### src/rtl/asp_irq_pkg.sv
// Shared definitions for the ASP interrupt responder.
//
// Contents:
//   - BSP interrupt line assignments and the line count.
//   - CSR word addresses inside the MMIO64 window, and the ID constant.
//   - Host-side FSM state enum.
//
// Optional build macro used by the responder: ASP_IRQ_EDGE_DETECT_EN.
package asp_irq_pkg;

    // Board-level interrupt line map
    localparam int BSP_NUM_INTERRUPT_LINES = 4;
    localparam int BSP_DMA_0_IRQ_BIT       = 0;
    localparam int BSP_KERNEL_IRQ_BIT      = 1;
    localparam int BSP_DMA_1_IRQ_BIT       = 2;

    localparam int IRQ_BIT_DMA_0  = BSP_DMA_0_IRQ_BIT;
    localparam int IRQ_BIT_KERNEL = BSP_KERNEL_IRQ_BIT;
    localparam int IRQ_BIT_DMA_1  = BSP_DMA_1_IRQ_BIT;

    // CSR word addresses
    localparam int CSR_STATUS  = 0;
    localparam int CSR_PENDING = 1;
    localparam int CSR_ENABLE  = 2;
    localparam int CSR_EOI     = 3;
    localparam int CSR_COUNT   = 4;
    localparam int CSR_ID      = 5;

    localparam logic [63:0] CSR_ID_VALUE = 64'h4153_5049_5251_0001;

    typedef enum logic [1:0] {
        IDLE     = 2'd0,
        REQ      = 2'd1,
        SERVICED = 2'd2
    } irq_state_e;

endpackage

### src/rtl/asp_irq_prio_enc.sv
// Lowest-set-bit priority encoder.
//
// Ports:
//   req    in  NUM_IRQ           request vector
//   vector out IRQ_VECTOR_WIDTH  index of the lowest set bit (0 when none set)
module asp_irq_prio_enc #(
    parameter int NUM_IRQ          = 4,
    parameter int IRQ_VECTOR_WIDTH = 2
) (
    input  logic [NUM_IRQ-1:0]          req,
    output logic [IRQ_VECTOR_WIDTH-1:0] vector
);

    // Scan from the top down so the lowest set index is the last one written.
    always_comb begin
        vector = '0;
        for (int i = NUM_IRQ - 1; i >= 0; i--) begin
            if (req[i]) begin
                vector = IRQ_VECTOR_WIDTH'(i);
            end
        end
    end

endmodule

### src/rtl/asp_irq_responder.sv
// ASP interrupt responder: latches interrupt lines into a 64-bit CSR block
// (AVMM responder, fixed 2-cycle read latency) and raises a single host
// interrupt request with a vector, held off until the host writes EOI.
//
// Ports:
//   clk, reset            clock; asynchronous active-high reset
//   irq_in                interrupt sources (synchronous to clk)
//   avmm_*                AVMM responder (address, read, write, writedata,
//                         byteenable, readdata, readdatavalid, waitrequest)
//   host_irq_req/_vector  host interrupt request and lowest pending line
//   host_irq_ack          host accepts the request
//
// Build option: ASP_IRQ_EDGE_DETECT_EN selects rising-edge capture of irq_in
// (one input register); undefined selects level capture.
module asp_irq_responder
    import asp_irq_pkg::*;
#(
    parameter int NUM_IRQ          = BSP_NUM_INTERRUPT_LINES,
    parameter int CSR_ADDR_WIDTH   = 3,
    parameter int IRQ_VECTOR_WIDTH = 2
) (
    input  logic                        clk,
    input  logic                        reset,
    input  logic [NUM_IRQ-1:0]          irq_in,
    input  logic [CSR_ADDR_WIDTH-1:0]   avmm_address,
    input  logic                        avmm_read,
    input  logic                        avmm_write,
    input  logic [63:0]                 avmm_writedata,
    input  logic [7:0]                  avmm_byteenable,
    output logic [63:0]                 avmm_readdata,
    output logic                        avmm_readdatavalid,
    output logic                        avmm_waitrequest,
    output logic                        host_irq_req,
    output logic [IRQ_VECTOR_WIDTH-1:0] host_irq_vector,
    input  logic                        host_irq_ack
);

    localparam logic [CSR_ADDR_WIDTH-1:0] ADDR_STATUS  = CSR_ADDR_WIDTH'(CSR_STATUS);
    localparam logic [CSR_ADDR_WIDTH-1:0] ADDR_PENDING = CSR_ADDR_WIDTH'(CSR_PENDING);
    localparam logic [CSR_ADDR_WIDTH-1:0] ADDR_ENABLE  = CSR_ADDR_WIDTH'(CSR_ENABLE);
    localparam logic [CSR_ADDR_WIDTH-1:0] ADDR_EOI     = CSR_ADDR_WIDTH'(CSR_EOI);
    localparam logic [CSR_ADDR_WIDTH-1:0] ADDR_COUNT   = CSR_ADDR_WIDTH'(CSR_COUNT);
    localparam logic [CSR_ADDR_WIDTH-1:0] ADDR_ID      = CSR_ADDR_WIDTH'(CSR_ID);

    function automatic logic [31:0] sat_inc(input logic [31:0] v);
        return (v == 32'hFFFF_FFFF) ? v : v + 32'd1;
    endfunction

    logic                        waitreq_q;
    logic                        rd_en;
    logic                        wr_en;
    logic                        wr_pending;
    logic                        wr_enable;
    logic                        wr_eoi;
    logic [NUM_IRQ-1:0]          be_mask;
    logic [NUM_IRQ-1:0]          set_vec;
    logic [NUM_IRQ-1:0]          w1c_vec;
    logic [NUM_IRQ-1:0]          pending_q;
    logic [NUM_IRQ-1:0]          enable_q;
    logic [NUM_IRQ-1:0]          active_vec;
    logic                        active;
    logic [31:0]                 count_q;
    irq_state_e                  state_q;
    irq_state_e                  state_n;
    logic                        latch_vec;
    logic                        bump_count;
    logic [IRQ_VECTOR_WIDTH-1:0] vec_enc;
    logic [IRQ_VECTOR_WIDTH-1:0] vec_q;
    logic [63:0]                 rd_mux;
    logic [63:0]                 rdata_p0;
    logic [63:0]                 rdata_p1;
    logic                        vld_p0;
    logic                        vld_p1;
    logic                        unused_bits;

    // Upper write-data bits and unused byte enables carry no state.
    assign unused_bits = ^{avmm_writedata, avmm_byteenable};

    // Commands are not accepted while the block is still coming out of reset.
    always_ff @(posedge clk or posedge reset) begin
        if (reset) waitreq_q <= 1'b1;
        else       waitreq_q <= 1'b0;
    end

    assign avmm_waitrequest = waitreq_q;
    assign rd_en = avmm_read  & ~waitreq_q;
    assign wr_en = avmm_write & ~waitreq_q;

    assign wr_pending = wr_en && (avmm_address == ADDR_PENDING);
    assign wr_enable  = wr_en && (avmm_address == ADDR_ENABLE);
    assign wr_eoi     = wr_en && (avmm_address == ADDR_EOI) && avmm_byteenable[0];

    for (genvar i = 0; i < NUM_IRQ; i++) begin : g_be
        assign be_mask[i] = avmm_byteenable[i/8];
    end

    assign w1c_vec = wr_pending ? (avmm_writedata[NUM_IRQ-1:0] & be_mask) : '0;

`ifdef ASP_IRQ_EDGE_DETECT_EN
    logic [NUM_IRQ-1:0] irq_p0;
    logic [NUM_IRQ-1:0] irq_p1;

    // ---- input register / edge history ----
    always_ff @(posedge clk or posedge reset) begin
        if (reset) begin
            irq_p0 <= '0;
            irq_p1 <= '0;
        end else begin
            irq_p0 <= irq_in;
            irq_p1 <= irq_p0;
        end
    end

    assign set_vec = irq_p0 & ~irq_p1;
`else
    assign set_vec = irq_in;
`endif

    // Set has priority over a same-cycle W1C.
    always_ff @(posedge clk or posedge reset) begin
        if (reset) begin
            pending_q <= '0;
            enable_q  <= '0;
        end else begin
            pending_q <= (pending_q & ~w1c_vec) | set_vec;
            if (wr_enable) begin
                enable_q <= (enable_q & ~be_mask) | (avmm_writedata[NUM_IRQ-1:0] & be_mask);
            end
        end
    end

    assign active_vec = pending_q & enable_q;
    assign active     = |active_vec;

    asp_irq_prio_enc #(
        .NUM_IRQ          (NUM_IRQ),
        .IRQ_VECTOR_WIDTH (IRQ_VECTOR_WIDTH)
    ) u_prio_enc (
        .req    (active_vec),
        .vector (vec_enc)
    );

    always_ff @(posedge clk or posedge reset) begin
        if (reset) state_q <= IDLE;
        else       state_q <= state_n;
    end

    // A raised request is never retracted: REQ waits for ack even if the
    // source was cleared or masked meanwhile.
    always_comb begin
        state_n      = state_q;
        latch_vec    = 1'b0;
        bump_count   = 1'b0;
        host_irq_req = 1'b0;
        case (state_q)
            IDLE: begin
                if (active) begin
                    state_n   = REQ;
                    latch_vec = 1'b1;
                end
            end
            REQ: begin
                host_irq_req = 1'b1;
                if (host_irq_ack) begin
                    state_n    = SERVICED;
                    bump_count = 1'b1;
                end
            end
            SERVICED: begin
                if (wr_eoi) state_n = IDLE;
            end
            default: state_n = IDLE;
        endcase
    end

    always_ff @(posedge clk or posedge reset) begin
        if (reset) begin
            vec_q   <= '0;
            count_q <= '0;
        end else begin
            if (latch_vec)  vec_q   <= vec_enc;
            if (bump_count) count_q <= sat_inc(count_q);
        end
    end

    assign host_irq_vector = vec_q;

    // Read mux sees pre-write register values, so a same-cycle write is
    // not visible to the read.
    always_comb begin
        rd_mux = '0;
        case (avmm_address)
            ADDR_STATUS:  rd_mux[NUM_IRQ-1:0] = active_vec;
            ADDR_PENDING: rd_mux[NUM_IRQ-1:0] = pending_q;
            ADDR_ENABLE:  rd_mux[NUM_IRQ-1:0] = enable_q;
            ADDR_COUNT:   rd_mux[31:0]        = count_q;
            ADDR_ID:      rd_mux              = CSR_ID_VALUE;
            default:      rd_mux              = '0;
        endcase
    end

    // ---- read stage p0: capture command ----
    always_ff @(posedge clk or posedge reset) begin
        if (reset) begin
            vld_p0   <= 1'b0;
            rdata_p0 <= '0;
        end else begin
            vld_p0   <= rd_en;
            rdata_p0 <= rd_mux;
        end
    end

    // ---- read stage p1: response ----
    always_ff @(posedge clk or posedge reset) begin
        if (reset) begin
            vld_p1   <= 1'b0;
            rdata_p1 <= '0;
        end else begin
            vld_p1   <= vld_p0;
            rdata_p1 <= rdata_p0;
        end
    end

    assign avmm_readdata      = rdata_p1;
    assign avmm_readdatavalid = vld_p1;

endmodule

### config.mk
export PLATFORM = ihp-sg13g2
export DESIGN_NAME = asp_irq_responder
export DESIGN_NICKNAME = d
export VERILOG_FILES = /design/src/rtl/asp_irq_pkg.sv /design/src/rtl/asp_irq_prio_enc.sv /design/src/rtl/asp_irq_responder.sv
export SDC_FILE = /design/constraint.sdc
export NUM_CORES = 1
export LEC_CHECK = 0
export ABC_AREA = 1
export BUFFER_PORTS_ARGS = -buffer_cell sg13g2_buf_4
export CORE_ASPECT_RATIO = 0.8
export CORE_MARGIN = 24
export CORE_UTILIZATION = 51
export CTS_CLUSTER_DIAMETER = 30
export CTS_CLUSTER_SIZE = 5
export DETAILED_ROUTE_END_ITERATION = 10
export PLACE_DENSITY = 0.85
export SKIP_CTS_REPAIR_TIMING = 1
export SLEW_MARGIN = 20
export SYNTH_ARGS = -nofsm -noshare
export SYNTH_HDL_FRONTEND = slang
export SYNTH_HIERARCHICAL = 1
export SYNTH_SLANG_ARGS = --single-unit
### constraint.sdc
create_clock -name clk -period 3.4 [get_ports clk]
set_input_delay 0.17 -clock clk [delete_from_list [all_inputs] [get_ports clk]]
set_output_delay 0.17 -clock clk [all_outputs]
set_load 0.02 [all_outputs]
# After elaboration in Yosys (flattened, before gate mapping)
# Index checks and enable logic that the tools add are counted.
op_classes:
  reduce_logical: 9
  eq_ne: 11
  n_bitwise: 12
  mux: 17
  add_sub_neg: 1
op_table:
  columns: ["cell", "count"]
  rows:
  - ["$pmux 28 s2", 1]
  - ["$add 32x1->32 const B", 1]
  - ["$eq 32x32->1 const B", 1]
  - ["$mux 31", 1]
  - ["$pmux 4 s5", 1]
  - ["$and 4x4->4", 4]
  - ["$mux 2", 7]
  - ["$not 4->4", 2]
  - ["$or 4x4->4", 2]
  - ["$eq 3x2->1 const B", 2]
  - ["$eq 3x3->1 const B", 2]
  - ["$ne 2x2->1 const B", 3]
  - ["$pmux 2 s3", 1]
  - ["$mux 1", 5]
  - ["$logic_and 1x1->1", 4]
  - ["$mux 4", 1]
  - ["$reduce_or 4->1", 1]
  - ["$eq 3x1->1 const B", 1]
  - ["$logic_not 3->1", 1]
  - ["$reduce_and 3->1", 1]
  - ["$and 1x1->1", 2]
  - ["$eq 2x1->1 const B", 1]
  - ["$eq 2x2->1 const B", 1]
  - ["$logic_not 2->1", 1]
  - ["2 further kinds", 3]
totals:
  elab_cells: 60
  input_bits: 84
  out_inout_bits: 69
  reg_bits: 175

# Depth between registers and ports, before layout
# Gate-level depths: netlist (run 1).
logic_depth:
  word_depth: 7
  ltp_mapped: 15
  ltp_nobuf: 15

# Modules after synthesis
# The synthesis (run 1) kept the hierarchy.
modules_own_cells:
  columns: ["mod", "seq_area_each_um2", "cells_per_inst", "area_per_inst_um2", "n_inst"]
  rows:
  - ["asp_irq_responder", 5535.7, 422, 8159.3, 1]
  - ["asp_irq_prio_enc", 0.0, 6, 68.9, 1]

# Least setup slack after synthesis (run 1)
# OpenSTA, ideal clock, no wires.
synth_timing:
  kind: "flip-flop to flip-flop"
  start: "register count_q[0]"
  end: "register count_q[0]"
  setup_ns: 0.127
  period_less_slack_ns: 2.491
  stages_incl_launch_ff: 15
  arrival_time_ns: 2.364
  setup_slack_ns: 0.909
  t_required_ns: 3.273
  n_path_buf: 1
  cell_sequence: "dfrbpq_1 nand2_2 nor3_2 nand4_1 nor3_2 nand4_1 nor3_2 nand4_1 nor3_2 nand4_1 nor3_2 nand3_1 nand2_2 buf_2 xnor2_1"
synth_via:
  elab_chain_cells: 3
  word_cells_on_any_way: 4
  cone_classes: "add/sub: 1; eq/ne: 1; bitwise: 1; reduce/logical: 1"
synth_rtl:
  columns: ["element", "line", "rtl"]
  rows:
  - ["start: declaration", "asp_irq_responder.sv:62", "logic [31:0] count_q;"]
  - ["start signal: assignment", "asp_irq_responder.sv:182", "if (bump_count) count_q <= sat_inc(count_q);"]
  - ["branches (longest 3 deep; another with $add 32x1->32)", null, null]
# Several ways; the timed one is not identified.
# A chain may end at the register's enable or synchronous reset.

# Final worst setup path (run 1)
layout_timing:
  start: "register count_q[0]"
  end: "register count_q[14]"
# The elaborated chain is that of the path after synthesis.

==> results.txt, run 1 <==
The run finished, with violations left. The area taken by flip-flops and latches is 5540 µm². The post-route fraction of the period consumed by the critical path came out at 0.920. Counting every sink on the clock net gives 113. The data required time of the worst path came out at 3610 ps. The worst-case IR drop observed on VDD is 4240 µV. The root buffer selected by CTS is sg13g2_buf_8.

The headroom to the max-slew limit came out at 0.878. The count of input and output buffers is 64. Leaving out fill and tap cells, the most frequent cells in the layout are sg13g2_dfrbpq_1, sg13g2_buf_4, sg13g2_inv_1, sg13g2_nand2_1, sg13g2_o21ai_1. The number of fill cells in the layout is 590.

The final clock skew came out at 4.24 ps. The synthesis-to-layout area growth is 34.2%. The die area is 30700 µm². The clock transition time at the flip-flop clock pins of the worst setup and hold paths came out at 20 ps. At the placement stage, the worst setup path has a slack of 252 ps. In this run the number of H-tree levels came out at 5. The setup path with the least slack is of type flop to flop. Using the TritonRoute via totals, the vias-per-cell ratio works out to 5.68. The data arrival time of the critical path came out at 3340 ps. The clock tree from TritonCTS is done. Counting every instance in the synthesized netlist gives 428. The average instance in the mapped netlist occupies 19.2 µm². Setup repair after global routing left no endpoint under its margin. The post-route antenna net violation count came out at 0. Across the run, the number of max-cap violations was 0.

The total power divided by cell area is 374 nW/µm². STA classifies the critical path endpoint as a flop. Of all nets on the critical path, the largest fanout is 8. The footprint of the multi-input gates came out at 2070 µm².

The first detailed-routing pass took 4 iterations. The placed instances occupy a cell area of 9240 µm². The worst hold path belongs to the class input pin to flop. The initial antenna violation count was 0. After global routing, the most crowded layer is Metal2. The final reports fail on fanout limit.

The critical path launch point type is a flop. The number of top-level design ports came out at 153. The warning count from the yosys run is 4. The post-route standard cell area excluding fillers came out at 11000 µm².

The area inside the core boundary is 15500 µm². After layout, the design draws a total of 4.13 mW. For this block, the routed nets add up to 15500 µm of wire.

The Metal2 usage in global routing is 0.189. The final net count came out at 659. The number of max-fanout violations in the final report came out at 1. The global-route wire length before repair is 23500 µm. In the global route stage, Metal4 resource usage came out at 0.00175.

For the finished layout, the period the worst path requires is 3130 ps. The cell count after placement came out at 508. In this run, CTS created clock tree buffers numbering 49. The post-synthesis sequential area ratio is 0.673.

The via total after detailed routing is 3341. The die outline height is 162 µm. The die extent in x is 190 µm. The analysis attributes to cell leakage a power of 392 nW. The achievable frequency came out at 320 MHz.

The tap cell count is 0. The leading cell type in the layout, fill and taps excluded is sg13g2_dfrbpq_1. In the global route stage, overall resource usage came out at 0.0676. The later pin in the worst-skew pair is clocked with a latency of 360 ps. The initial DRC count came out at 271. After synthesis, the netlist uses 27 different library cells. The final standard cell count with taps included and fillers excluded came out at 588. The final count of negative-setup-slack endpoints came out at 0. For this configuration, the core starts out at a cell density of 0.530.

The number of global-route vias before repair is 3323. The floorplan row count came out at 29. The slew of the pin with the lowest slew margin came out at 305 ps. The most used flip-flop cell after synthesis is sg13g2_dfrbpq_1. The number of antenna diodes in the final layout is 0. The routed wire length per instance came out at 26.4 µm. The area of the mapped netlist came out at 8230 µm². The largest buffer count on any clock path came out at 3. The final worst slack is 273 ps. The count of final max-slew check failures came out at 0. Summed over all layers, the global routing overflow is 0. Once detailed placement completed, the half-perimeter wirelength came to 9940 µm.

The Metal3 routing resource usage after global routing is 0.0916. The final hold violation count came out at 0. After detailed routing, the number of remaining DRC violations is 0. At the end of routability-driven placement, the weighted congestion stood at 0.521.

The layout cell share with drive strength beyond 1 came out at 0.221. The post-synthesis register bit count is 113. The pin count of the biggest net entering global routing is 17.
-- where the power goes --
part	switching (mW)	internal [mW]
sequential	0.0314	1.88
clock	0.540	1.40
combinational	0.162	0.106
total	0.733	3.39
-- registers in the layout (all words and copies together), names as in the netlist, 2 cells and up --
signal	cells
avmm_readdata	33
count_q	32
enable_q	4
host_irq_vector	2
pending_q	4
rdata_p0	33
state_q	2
-- cell families (layout without fill, tap and decap cells) --
group / after synthesis / count (layout) / synth area share
AOI/OAI and AO/OA: 61 / 61 / 0.0695
xor gates and xnor gates: 20 / 20 / 0.0353
buffers and inverters: 90 / 230 / 0.0736
DFF: 113 / 113 / 0.673
muxes: 2 / 2 / 0.00441
other: 2 / 22 / 0.00176
and+or+nand+nor: 140 / 140 / 0.143
-- worst max-delay path, stage by stage (launching register included) --
cell	delay, ps
sg13g2_dfrbpq_1	240
sg13g2_nand2_2	120
sg13g2_nor3_2	170
sg13g2_nand4_1	160
sg13g2_buf_2	130
sg13g2_nor3_2	150
sg13g2_nand4_1	160
sg13g2_buf_4	110
sg13g2_nor3_2	150
sg13g2_nand4_1	330
sg13g2_nor3_2	210
sg13g2_nand4_1	150
sg13g2_buf_2	120
sg13g2_nor3_2	90
sg13g2_nand3_1	120
sg13g2_nand2_2	90
sg13g2_buf_2	150
sg13g2_buf_1	180
sg13g2_nand2_1	80
sg13g2_o21ai_1	60
-- per-stage QoR --
step	hold slack (ps)	utilization	setup TNS, ps
after floorplan	184	-	0
after global placement	185	0.595	0
after detailed placement	184	0.595	0
after CTS	-69.3	0.698	-0.554
after global routing	42.6	0.712	0
final	51.6	0.712	0
-- synth_stat cells (4+ instances only) --
library cell     count  share of area
sg13g2_a21oi_1      10          0.011
sg13g2_buf_1        33          0.029
sg13g2_buf_2         4         0.0044
sg13g2_dfrbpq_1    113           0.67
sg13g2_inv_1        50          0.033
sg13g2_nand2_1      64          0.056
sg13g2_nand2b_1     11          0.012
sg13g2_nand3_1       9         0.0099
sg13g2_nand4_1       6         0.0079
sg13g2_nor2_1       28          0.025
sg13g2_nor2b_1       5         0.0055
sg13g2_nor3_2        6          0.012
sg13g2_o21ai_1      46          0.051
sg13g2_xnor2_1      20          0.035
-- area by class of cell --
| type | instances | area share |
|---|---|---|
| multi-input cells | 223 | 0.188 |
| flip-flops and latches | 113 | 0.501 |
| inverters | 51 | 0.0256 |
| clock inverters | 15 | 0.00739 |
| repair buffers | 115 | 0.128 |
| tie cells | 22 | 0.0145 |
| clock buffers | 49 | 0.136 |
-- worst paths after layout --
kind,startpoint,to,slack (ps),depth (start not counted)
max,count_q[0]$_DFFE_PP0P_,count_q[14]$_DFFE_PP0P_,270,19
min,avmm_address[1],rdata_p0[3]$_DFF_PP0_,50,3
max reg2reg,count_q[0]$_DFFE_PP0P_,count_q[14]$_DFFE_PP0P_,270,19
min reg2reg,rdata_p0[7]$_DFF_PP0_,avmm_readdata[7]$_DFF_PP0_,190,0
max in group asynchronous,reset,count_q[8]$_DFFE_PP0P_,2370,6
min in group asynchronous,reset,avmm_readdata[29]$_DFF_PP0_,270,3
-- routing by layer --
layer / vias up / routed length, µm
Metal1: 1714 / -
Metal5: - / 12
Metal4: 3 / 723
Metal3: 134 / 5600
Metal2: 1490 / 9170
(Power assumes the default switching activity.)
==> inputs of run 2 (changes only) <==
--- a/config.mk
+++ b/config.mk
@@ -5,7 +5,6 @@
 export SDC_FILE = /design/constraint.sdc
 export NUM_CORES = 1
 export LEC_CHECK = 0
-export ABC_AREA = 1
 export BUFFER_PORTS_ARGS = -buffer_cell sg13g2_buf_4
 export CORE_ASPECT_RATIO = 0.8
 export CORE_MARGIN = 24
@@ -13,7 +12,7 @@
 export CTS_CLUSTER_DIAMETER = 30
 export CTS_CLUSTER_SIZE = 5
 export DETAILED_ROUTE_END_ITERATION = 10
-export PLACE_DENSITY = 0.85
+export PLACE_DENSITY = 0.86
 export SKIP_CTS_REPAIR_TIMING = 1
 export SLEW_MARGIN = 20
 export SYNTH_ARGS = -nofsm -noshare
==> run 2 against run 1 <==
  * The run still ends with fanout limit unresolved
  * Combinational power down 18%
  * Largest power group unchanged
  * Die area decreased by 2.8%
  * Final cell count shrank 14%
  * Maximum frequency rose by 85%
  * Clock-buffer cell count stayed put
  * Core utilization is 0.86 points higher
==> results.txt, run 2 <==
The run finished, with violations left. The checks that failed: fanout limit. The internal portion of total power came out at 3.39 mW (about the same). The warning count from the yosys run came out at 4 (unchanged).

The number of remaining DRC errors is 0 (unchanged). The slew of the pin with the lowest slew margin is 344 ps (+39.0 ps). The final clock skew came out at 5.06 ps (+0.821 ps).

By count the netlist is led by sg13g2_dfrbpq_1, sg13g2_buf_1, sg13g2_and2_1. The number of vias per cell after detailed routing came out at 5.80 (+2.0%). The power dissipated by switching net loads is 0.691 mW (-5.7%). The die extent in x is 187 µm (-1.4%). The data required time of the worst path came out at 3630 ps (+20 ps). The die area is 29900 µm² (-2.8%). The final net count came out at 575 (-13%). The post-synthesis register bit count is 113 (unchanged).

The number of top-level design ports came to 153 (unchanged). The final count of negative-setup-slack endpoints is 0 (unchanged). The die outline height came out at 159 µm (-1.3%).

The worst hold path begins at avmm_writedata[0]. The count of final max-slew check failures came to 0 (unchanged). The area of the mapped netlist came to 7920 µm² (-3.8%). The worst reg2reg path depth came out at 6 (-13).

The clock transition time at the flip-flop clock pins of the worst setup and hold paths is 20 ps (about the same). The Metal3 wire length came out at 5430 µm (-3.0%). The category of the worst setup path capture point is a flop.

The share of Yosys cell area claimed by the top area cell type came out at 0.699 (+0.0265). The max-capacitance violation count came out at 0 (unchanged). The detailed placement HPWL came to 9700 µm (-2.5%). The insertion delay of the later-clocked pin in the worst-skew pair came out at 360 ps (about the same). The library cell with the highest instance count after synthesis is sg13g2_dfrbpq_1. The first-pass detailed-route iteration total was 4 (unchanged). The floorplan row count is 28 (-3.4%). The routed wire length came to 14100 µm (-9.1%). The combinational cell fraction of total power was 0.054 (-0.011). The count of input and output buffers is 64 (unchanged).

Leaving out fill and tap cells, the most frequent cells in the layout are sg13g2_dfrbpq_1, sg13g2_buf_4, sg13g2_inv_1, sg13g2_buf_8, sg13g2_and2_1. The min-delay analysis places its worst path in the category input pin to flop. The sequential cell fraction of total power is 0.472 (+0.008). The worst register-to-register path begins at count_q[13]$_DFFE_PP0P_. The global placement routability congestion is 0.510 (-2.1%). The tap cell count came out at 0 (unchanged).

The total Metal4 wirelength after detailed routing is 243 µm (-66%). The post-route antenna net violation count came out at 0 (unchanged). The achievable frequency is 591 MHz (+85%). The path with the worst hold slack has its endpoint at enable_q[0]$_DFFE_PP0P_. The pin count of the biggest net entering global routing was 17 (unchanged). The post-synthesis average cell area is 21.9 µm² (+14%). The area inside the core boundary came to 14700 µm² (-5.1%). The clock share of power was 0.475 (+0.004). The biggest area contributor in the post-synthesis netlist is sg13g2_dfrbpq_1. The routed wire length per instance is 28.0 µm (+6.0%). The effective utilization at floorplan came out at 0.537 (+0.00722). The largest buffer count on any clock path came out at 3 (unchanged). The total number of H-tree levels is 5 (unchanged).

The number of max-fanout violations in the final report was 1 (unchanged). The peak ir drop on the vdd network is 4260 µV (+0.66%). The data arrival time of the critical path is 1920 ps (-1420 ps). The most used flip-flop cell after synthesis is sg13g2_dfrbpq_1. The total power divided by cell area came out at 385 nW/µm² (+3.0%). The category of the critical setup timing path is flop to flop. The overall global routing resource usage is 0.0639 (-0.00373). The layout cell share with drive strength beyond 1 came out at 0.230 (+0.00907).

Sorting the synthesized cells by area gives the leading types as sg13g2_dfrbpq_1, sg13g2_and2_1, sg13g2_buf_1. The number of instances on the worst hold path came out at 2 (-1). The minimum period implied by the final worst setup slack came out at 1690 ps (-1430 ps). Setup repair after global routing left no endpoint under its margin. The sum of routed wire segments on Metal2 is 8410 µm (-8.2%).

The worst setup path is launched from a flop. TritonCTS built the clock tree. The count of inserted antenna diode cells was 0 (unchanged). The leading cell type in the layout, fill and taps excluded is sg13g2_dfrbpq_1.

The via total after detailed routing is 2922 (-13%). The highest fanout seen on the critical path is 8 (unchanged). The post-route fraction of the period consumed by the critical path is 0.498 (-0.422). The root buffer selected by CTS is sg13g2_buf_8. The tightest hold margin is 28.8 ps (-22.8 ps).

The count of different cell masters after synthesis was 29 (+7.4%). The final hold violation count came out at 0 (unchanged). The number of buffers created by CTS came to 49 (unchanged). The number of global-route vias before repair is 2956 (-11%).

The headroom to the max-slew limit is 0.863 (-0.0155). The total power after layout is 4.08 mW (-1.0%). The synthesis-to-layout area growth is 34.0%. The internal reg-to-reg setup slack is 1710 ps (+1430 ps). The sum of negative setup slack is 0 ps (unchanged).

The number of standard cells after synthesis came out at 361 (-16%). The initial DRC count came out at 196 (-28%). The initial antenna violation count came out at 0 (unchanged).

In this run the critical register-to-register path is captured at count_q[26]$_DFFE_PP0P_. The post-synthesis sequential area ratio came out at 0.699 (+0.0265). The global route total overflow came out at 0 (unchanged). The global-route wire length before repair is 21600 µm (-7.7%).

The switching part of the total power is 0.169 (-0.00840). The leakage power is 367 nW (-6.4%). The number of sinks on the clock net is 113 (unchanged).
[run 2: cell types whose count changed in the layout (fill, tap and decap cells not counted), sizes merged, moves of 6 or more]
cell    previous run  this run
nor2              29        21
nand2             67        20
nor3               9        20
o21ai             46         3
nand4              6        12
buf              154       137
xor2               0         8
nand2b            11         4
nor4               3        11
and2               0        29
inv               66        33
mux2               2         8
[run 2: area by class of cell]
cell class | instances | area, µm²
flip-flops and latches | 113 | 5540
fillers | 563 | 4120
multi-input cells | 190 | 1980
clock buffers | 49 | 1500
repair buffers | 97 | 1250
tie cells | 22 | 160
inverters | 18 | 98.0
clock inverters | 15 | 81.6
[run 2: per-stage QoR]
| stage | area, µm² | util | cells | worst slack [ps] |
|---|---|---|---|---|
| after global placement | 8880 | 0.603 | 431 | 1930 |
| after detailed placement | 8880 | 0.603 | 431 | 1800 |
| after global routing | 10600 | 0.720 | 504 | 1550 |
| after CTS | 10500 | 0.710 | 495 | 1710 |
| final | 10600 | 0.720 | 504 | 1710 |
| after floorplan | 8060 | - | 381 | 1080 |
[run 2: metal layers]
layer   global-route usage  share of wire
Metal2               0.174           0.60
Metal3              0.0910           0.39
Metal4            0.000294          0.017
Metal5                   0              0
[run 2: worst max path at each step]
stage	startpoint	cells past startpoint	slack [ps]	endpoint
after CTS	count_q[13]$_DFFE_PP0P_	6	1710	count_q[26]$_DFFE_PP0P_
after global routing	count_q[13]$_DFFE_PP0P_	6	1550	count_q[28]$_DFFE_PP0P_
after global placement	count_q[13]$_DFFE_PP0P_	6	1930	count_q[8]$_DFFE_PP0P_
after detailed placement	count_q[13]$_DFFE_PP0P_	6	1800	count_q[26]$_DFFE_PP0P_
final	count_q[13]$_DFFE_PP0P_	6	1710	count_q[26]$_DFFE_PP0P_
after floorplan	reset	1	1080	avmm_readdata[0]$_DFF_PP0_
[run 2: logic make-up after synthesis]
family | share of synthesized area
mux | 0.0183
compound gates | 0.0335
flops | 0.699
other cells | 0.00183
buf+inv | 0.0486
xor+xnor | 0.0440
simple gates | 0.154
[run 2: worst max-delay path, cell delays in order, from the launching register on]
cell and delay, ps:
sg13g2_dfrbpq_1 220, sg13g2_nand4_1 310, sg13g2_nor3_2 270, sg13g2_nand4_1 240
sg13g2_buf_1 210, sg13g2_nor3_1 170, sg13g2_xor2_1 140
[run 2: power by group through the flow]
stage	combinational, mW	sequential, mW	clock (mW)
after global routing	0.239	1.94	2.04
final	0.219	1.93	1.94
after detailed placement	0.211	1.94	0
after CTS	0.214	1.93	1.95
after floorplan	0.122	1.95	0
after global placement	0.205	1.93	0
==> inputs of run 3 (changes only) <==
--- a/config.mk
+++ b/config.mk
@@ -5,6 +5,7 @@
 export SDC_FILE = /design/constraint.sdc
 export NUM_CORES = 1
 export LEC_CHECK = 0
+export ABC_AREA = 1
 export BUFFER_PORTS_ARGS = -buffer_cell sg13g2_buf_4
 export CORE_ASPECT_RATIO = 0.8
 export CORE_MARGIN = 24
@@ -12,7 +13,7 @@
 export CTS_CLUSTER_DIAMETER = 30
 export CTS_CLUSTER_SIZE = 5
 export DETAILED_ROUTE_END_ITERATION = 10
-export PLACE_DENSITY = 0.86
+export PLACE_DENSITY = 0.85
 export SKIP_CTS_REPAIR_TIMING = 1
 export SLEW_MARGIN = 20
 export SYNTH_ARGS = -nofsm -noshare
==> constraint.sdc (replaced) <==
create_clock -name clk -period 1.6 [get_ports clk]
set_input_delay 0.08 -clock clk [delete_from_list [all_inputs] [get_ports clk]]
set_output_delay 0.08 -clock clk [all_outputs]
set_load 0.02 [all_outputs]
==> run 3 against run 2 <==
  * The flow finishes with violations (hold timing, fanout limit, setup timing)
  * Combinational power grew to 4.0 times the previous value
  * Sequential power is 110% higher
  * First-iteration DRC count is 70% higher
  * Worst hold slack worse by 45 ps
  * Largest power group unchanged
==> results.txt, run 3 (synthesis gave the netlist of run 1 again) <==
The flow ran to the end, but the final reports show violations. The final reports fail on hold timing, fanout limit, setup timing. The number of remaining DRC errors came out at 0 (unchanged). The final standard cell count with taps included and fillers excluded is 627 (+24%). The global route total overflow came out at 0 (unchanged). The tightest hold margin came out at -16.1 ps (-44.8 ps). The number of max-fanout violations in the final report came out at 1 (unchanged). The final worst slack is -925 ps (-2630 ps). The clock transition time at the flip-flop clock pins of the worst setup and hold paths came out at 20 ps (about the same). The synthesis-to-layout area growth came out at 42.8%. The count of inserted antenna diode cells is 0 (unchanged).

The number of sinks on the clock net was 113 (unchanged). The initial DRC count was 334 (+70%). The minimum period implied by the final worst setup slack was 2530 ps (+833 ps).

The data required time of the worst path came out at 1830 ps (-1800 ps). The overall global routing resource usage was 0.0739 (+0.0100). The routed wire length per instance is 30.6 µm (+9.4%). The largest buffer count on any clock path came out at 3 (unchanged). The die outline height is 162 µm (+1.4%). The leading cell type in the layout, fill and taps excluded is sg13g2_dfrbpq_1. The worst slack at placement is -594 ps (-2400 ps). The die area came to 30700 µm² (+2.8%).

In the layout the commonest cells are sg13g2_dfrbpq_1, sg13g2_buf_4, sg13g2_inv_1, sg13g2_buf_1, sg13g2_o21ai_1. The number of fill cells in the layout is 502 (-11%). The highest fanout seen on the critical path was 8 (unchanged). The number of buffers created by CTS is 49 (unchanged). The via total after detailed routing is 3714 (+27%). The slew of the pin with the lowest slew margin was 387 ps (+42.8 ps). In this run the critical register-to-register path is launched from count_q[1]$_DFFE_PP0P_. The number of vias per cell after detailed routing came out at 5.92 (+2.2%). The total power divided by cell area came to 775 nW/µm² (+100%). STA classifies the critical path startpoint as a flop. The sequential cell fraction of total power is 0.447 (-0.025).

The leakage power came out at 370 nW (+0.77%). The pin count of the biggest net entering global routing is 17 (unchanged). The internal reg-to-reg setup slack is -930 ps (-2630 ps).

For this design, the slowest cell found on the critical path is sg13g2_nand4_1. In this run the worst setup path terminates at count_q[16]$_DFFE_PP0P_. The post-route standard cell area excluding fillers is 11700 µm² (+11%). The global-route wire length before repair came out at 25700 µm (+19%). The combinational cell fraction of total power is 0.095 (+0.041). The classification of the worst-slack hold path is input pin to flop. The signal on the critical path passes through nand2_2, nor3_2, nand4_1, nor3_2, nand4_1, nor3_2, nand4_1, nor3_2, nand4_1, nor3_2, nand3_1, nand2_2, buf_8, buf_8, nand2_1, o21ai_1. The floorplan row count came out at 29 (+3.6%). The global placement routability congestion was 0.542 (+6.2%). The switching part of the total power came out at 0.186 (+0.0166).

The final count of negative-setup-slack endpoints came out at 32 (+32). The count of final max-slew check failures was 0 (unchanged). The internal portion of total power came out at 7.42 mW (+120%). The achievable frequency came out at 396 MHz (-33%). The critical path starts at count_q[1]$_DFFE_PP0P_. The final net count is 698 (+21%). The initial antenna violation count came to 0 (unchanged). The number of top-level design ports is 153 (unchanged).

The detailed placement HPWL is 10500 µm (+8.7%). The area inside the core boundary is 15500 µm² (+5.4%). The count of input and output buffers came out at 64 (unchanged).

The biggest cell delay along the critical path is 210 ps (-100 ps). The clock share of power is 0.458 (-0.017). The max-capacitance violation count came out at 0 (unchanged). In this run the critical register-to-register path is captured at count_q[16]$_DFFE_PP0P_. The cell area after placement is 9570 µm² (+7.8%). The routed wire length came to 19200 µm (+36%). The headroom to the max-slew limit was 0.846 (-0.0171). The tap cell count came to 0 (unchanged).

The number of global-route vias before repair came out at 3636 (+23%). The cell count after placement is 540 (+25%). The insertion delay of the later-clocked pin in the worst-skew pair came out at 370 ps (about the same).

The clock tree from TritonCTS is done. The post-route antenna net violation count came to 0 (unchanged). The final hold violation count is 1 (+1).

The worst setup path is captured at a flop. The peak ir drop on the vdd network was 11800 µV (+180%). The setup path with the least slack is of type flop to flop.

The die extent in x was 190 µm (+1.5%). The effective utilization at floorplan came out at 0.530 (-0.00722). The data arrival time of the critical path is 2750 ps (+830 ps). Setup repair after global routing could not meet its margin everywhere. The worst reg2reg path depth came to 16 (+10). The cell that appears most often on the critical path is sg13g2_nor3_2.

The first-pass detailed-route iteration total came out at 4 (unchanged). The power dissipated by switching net loads came to 1.69 mW (+140%). The final clock skew came out at 10.0 ps (+4.97 ps).

The cell sitting at the root of the clock tree is a sg13g2_buf_8. The post-route fraction of the period consumed by the critical path came out at 1.58 (+1.08). The post-route core utilization is 0.757 (+0.0367).

The layout cell share with drive strength beyond 1 came out at 0.270 (+0.0394). The total number of H-tree levels came out at 5 (unchanged).
run 3: per-layer routing:
metal | wire [µm] | up-vias | part of all wire | global-route usage
Metal3 | 7150 | 159 | 0.37 | 0.100
Metal4 | 1460 | 0 | 0.076 | 0.00292
Metal2 | 10600 | 1763 | 0.55 | 0.205
Metal1 | - | 1792 | - | -
Metal5 | 0 | - | 0 | 0
run 3: worst min path at each step:
| stage | cells after the start | startpoint | to |
|---|---|---|---|
| 2_1_floorplan | 2 | avmm_read | vld_p0$_DFF_PP0_ |
| 3_3_place_gp | 0 | rdata_p0[19]$_DFF_PP0_ | avmm_readdata[19]$_DFF_PP0_ |
| 3_5_place_dp | 0 | rdata_p0[16]$_DFF_PP0_ | avmm_readdata[16]$_DFF_PP0_ |
| 4_1_cts | 3 | avmm_read | vld_p0$_DFF_PP0_ |
| 5_1_grt | 3 | avmm_address[0] | rdata_p0[0]$_DFF_PP0_ |
| 6_report | 3 | avmm_address[0] | rdata_p0[0]$_DFF_PP0_ |
run 3: final cells by class:
class                   instances  area (µm²)  share of cell area
clock buffers                  49        1500               0.128
clock inverters                15        81.6             0.00695
inverters                      51         288              0.0246
multi-input cells             223        2160               0.183
flip-flops and latches        113        5540               0.472
tie cells                      22         160              0.0136
repair buffers                154        2020               0.172
run 3: through the flow:
| step | hold slack [ps] | TNS, ps | total power [mW] |
|---|---|---|---|
| final | -16.1 | -28000 | 9.11 |
| after CTS | -156 | -20550 | 8.86 |
| after floorplan | 159 | -27650 | 4.46 |
| after global placement | 185 | -10470 | 4.68 |
| after global routing | -33.5 | -31910 | 9.35 |
| after detailed placement | 184 | -15180 | 4.70 |
run 3: power groups by stage:
stage / Sequential, mW / Clock, mW / Combinational (mW)
floorplan: 4.11 / 0 / 0.351
global placement: 4.07 / 0 / 0.602
detailed placement: 4.08 / 0 / 0.623
CTS: 4.06 / 4.15 / 0.648
global route: 4.08 / 4.35 / 0.922
finish: 4.07 / 4.17 / 0.869
run 3: critical path, delay by kind of cell, from the launching register on:
kind                   cells  cell delay, ps
AND/OR/NAND/NOR           13            1950
buffers and inverters      2             210
flip-flops                 1             190
AO/OA/AOI/OAI              1              60
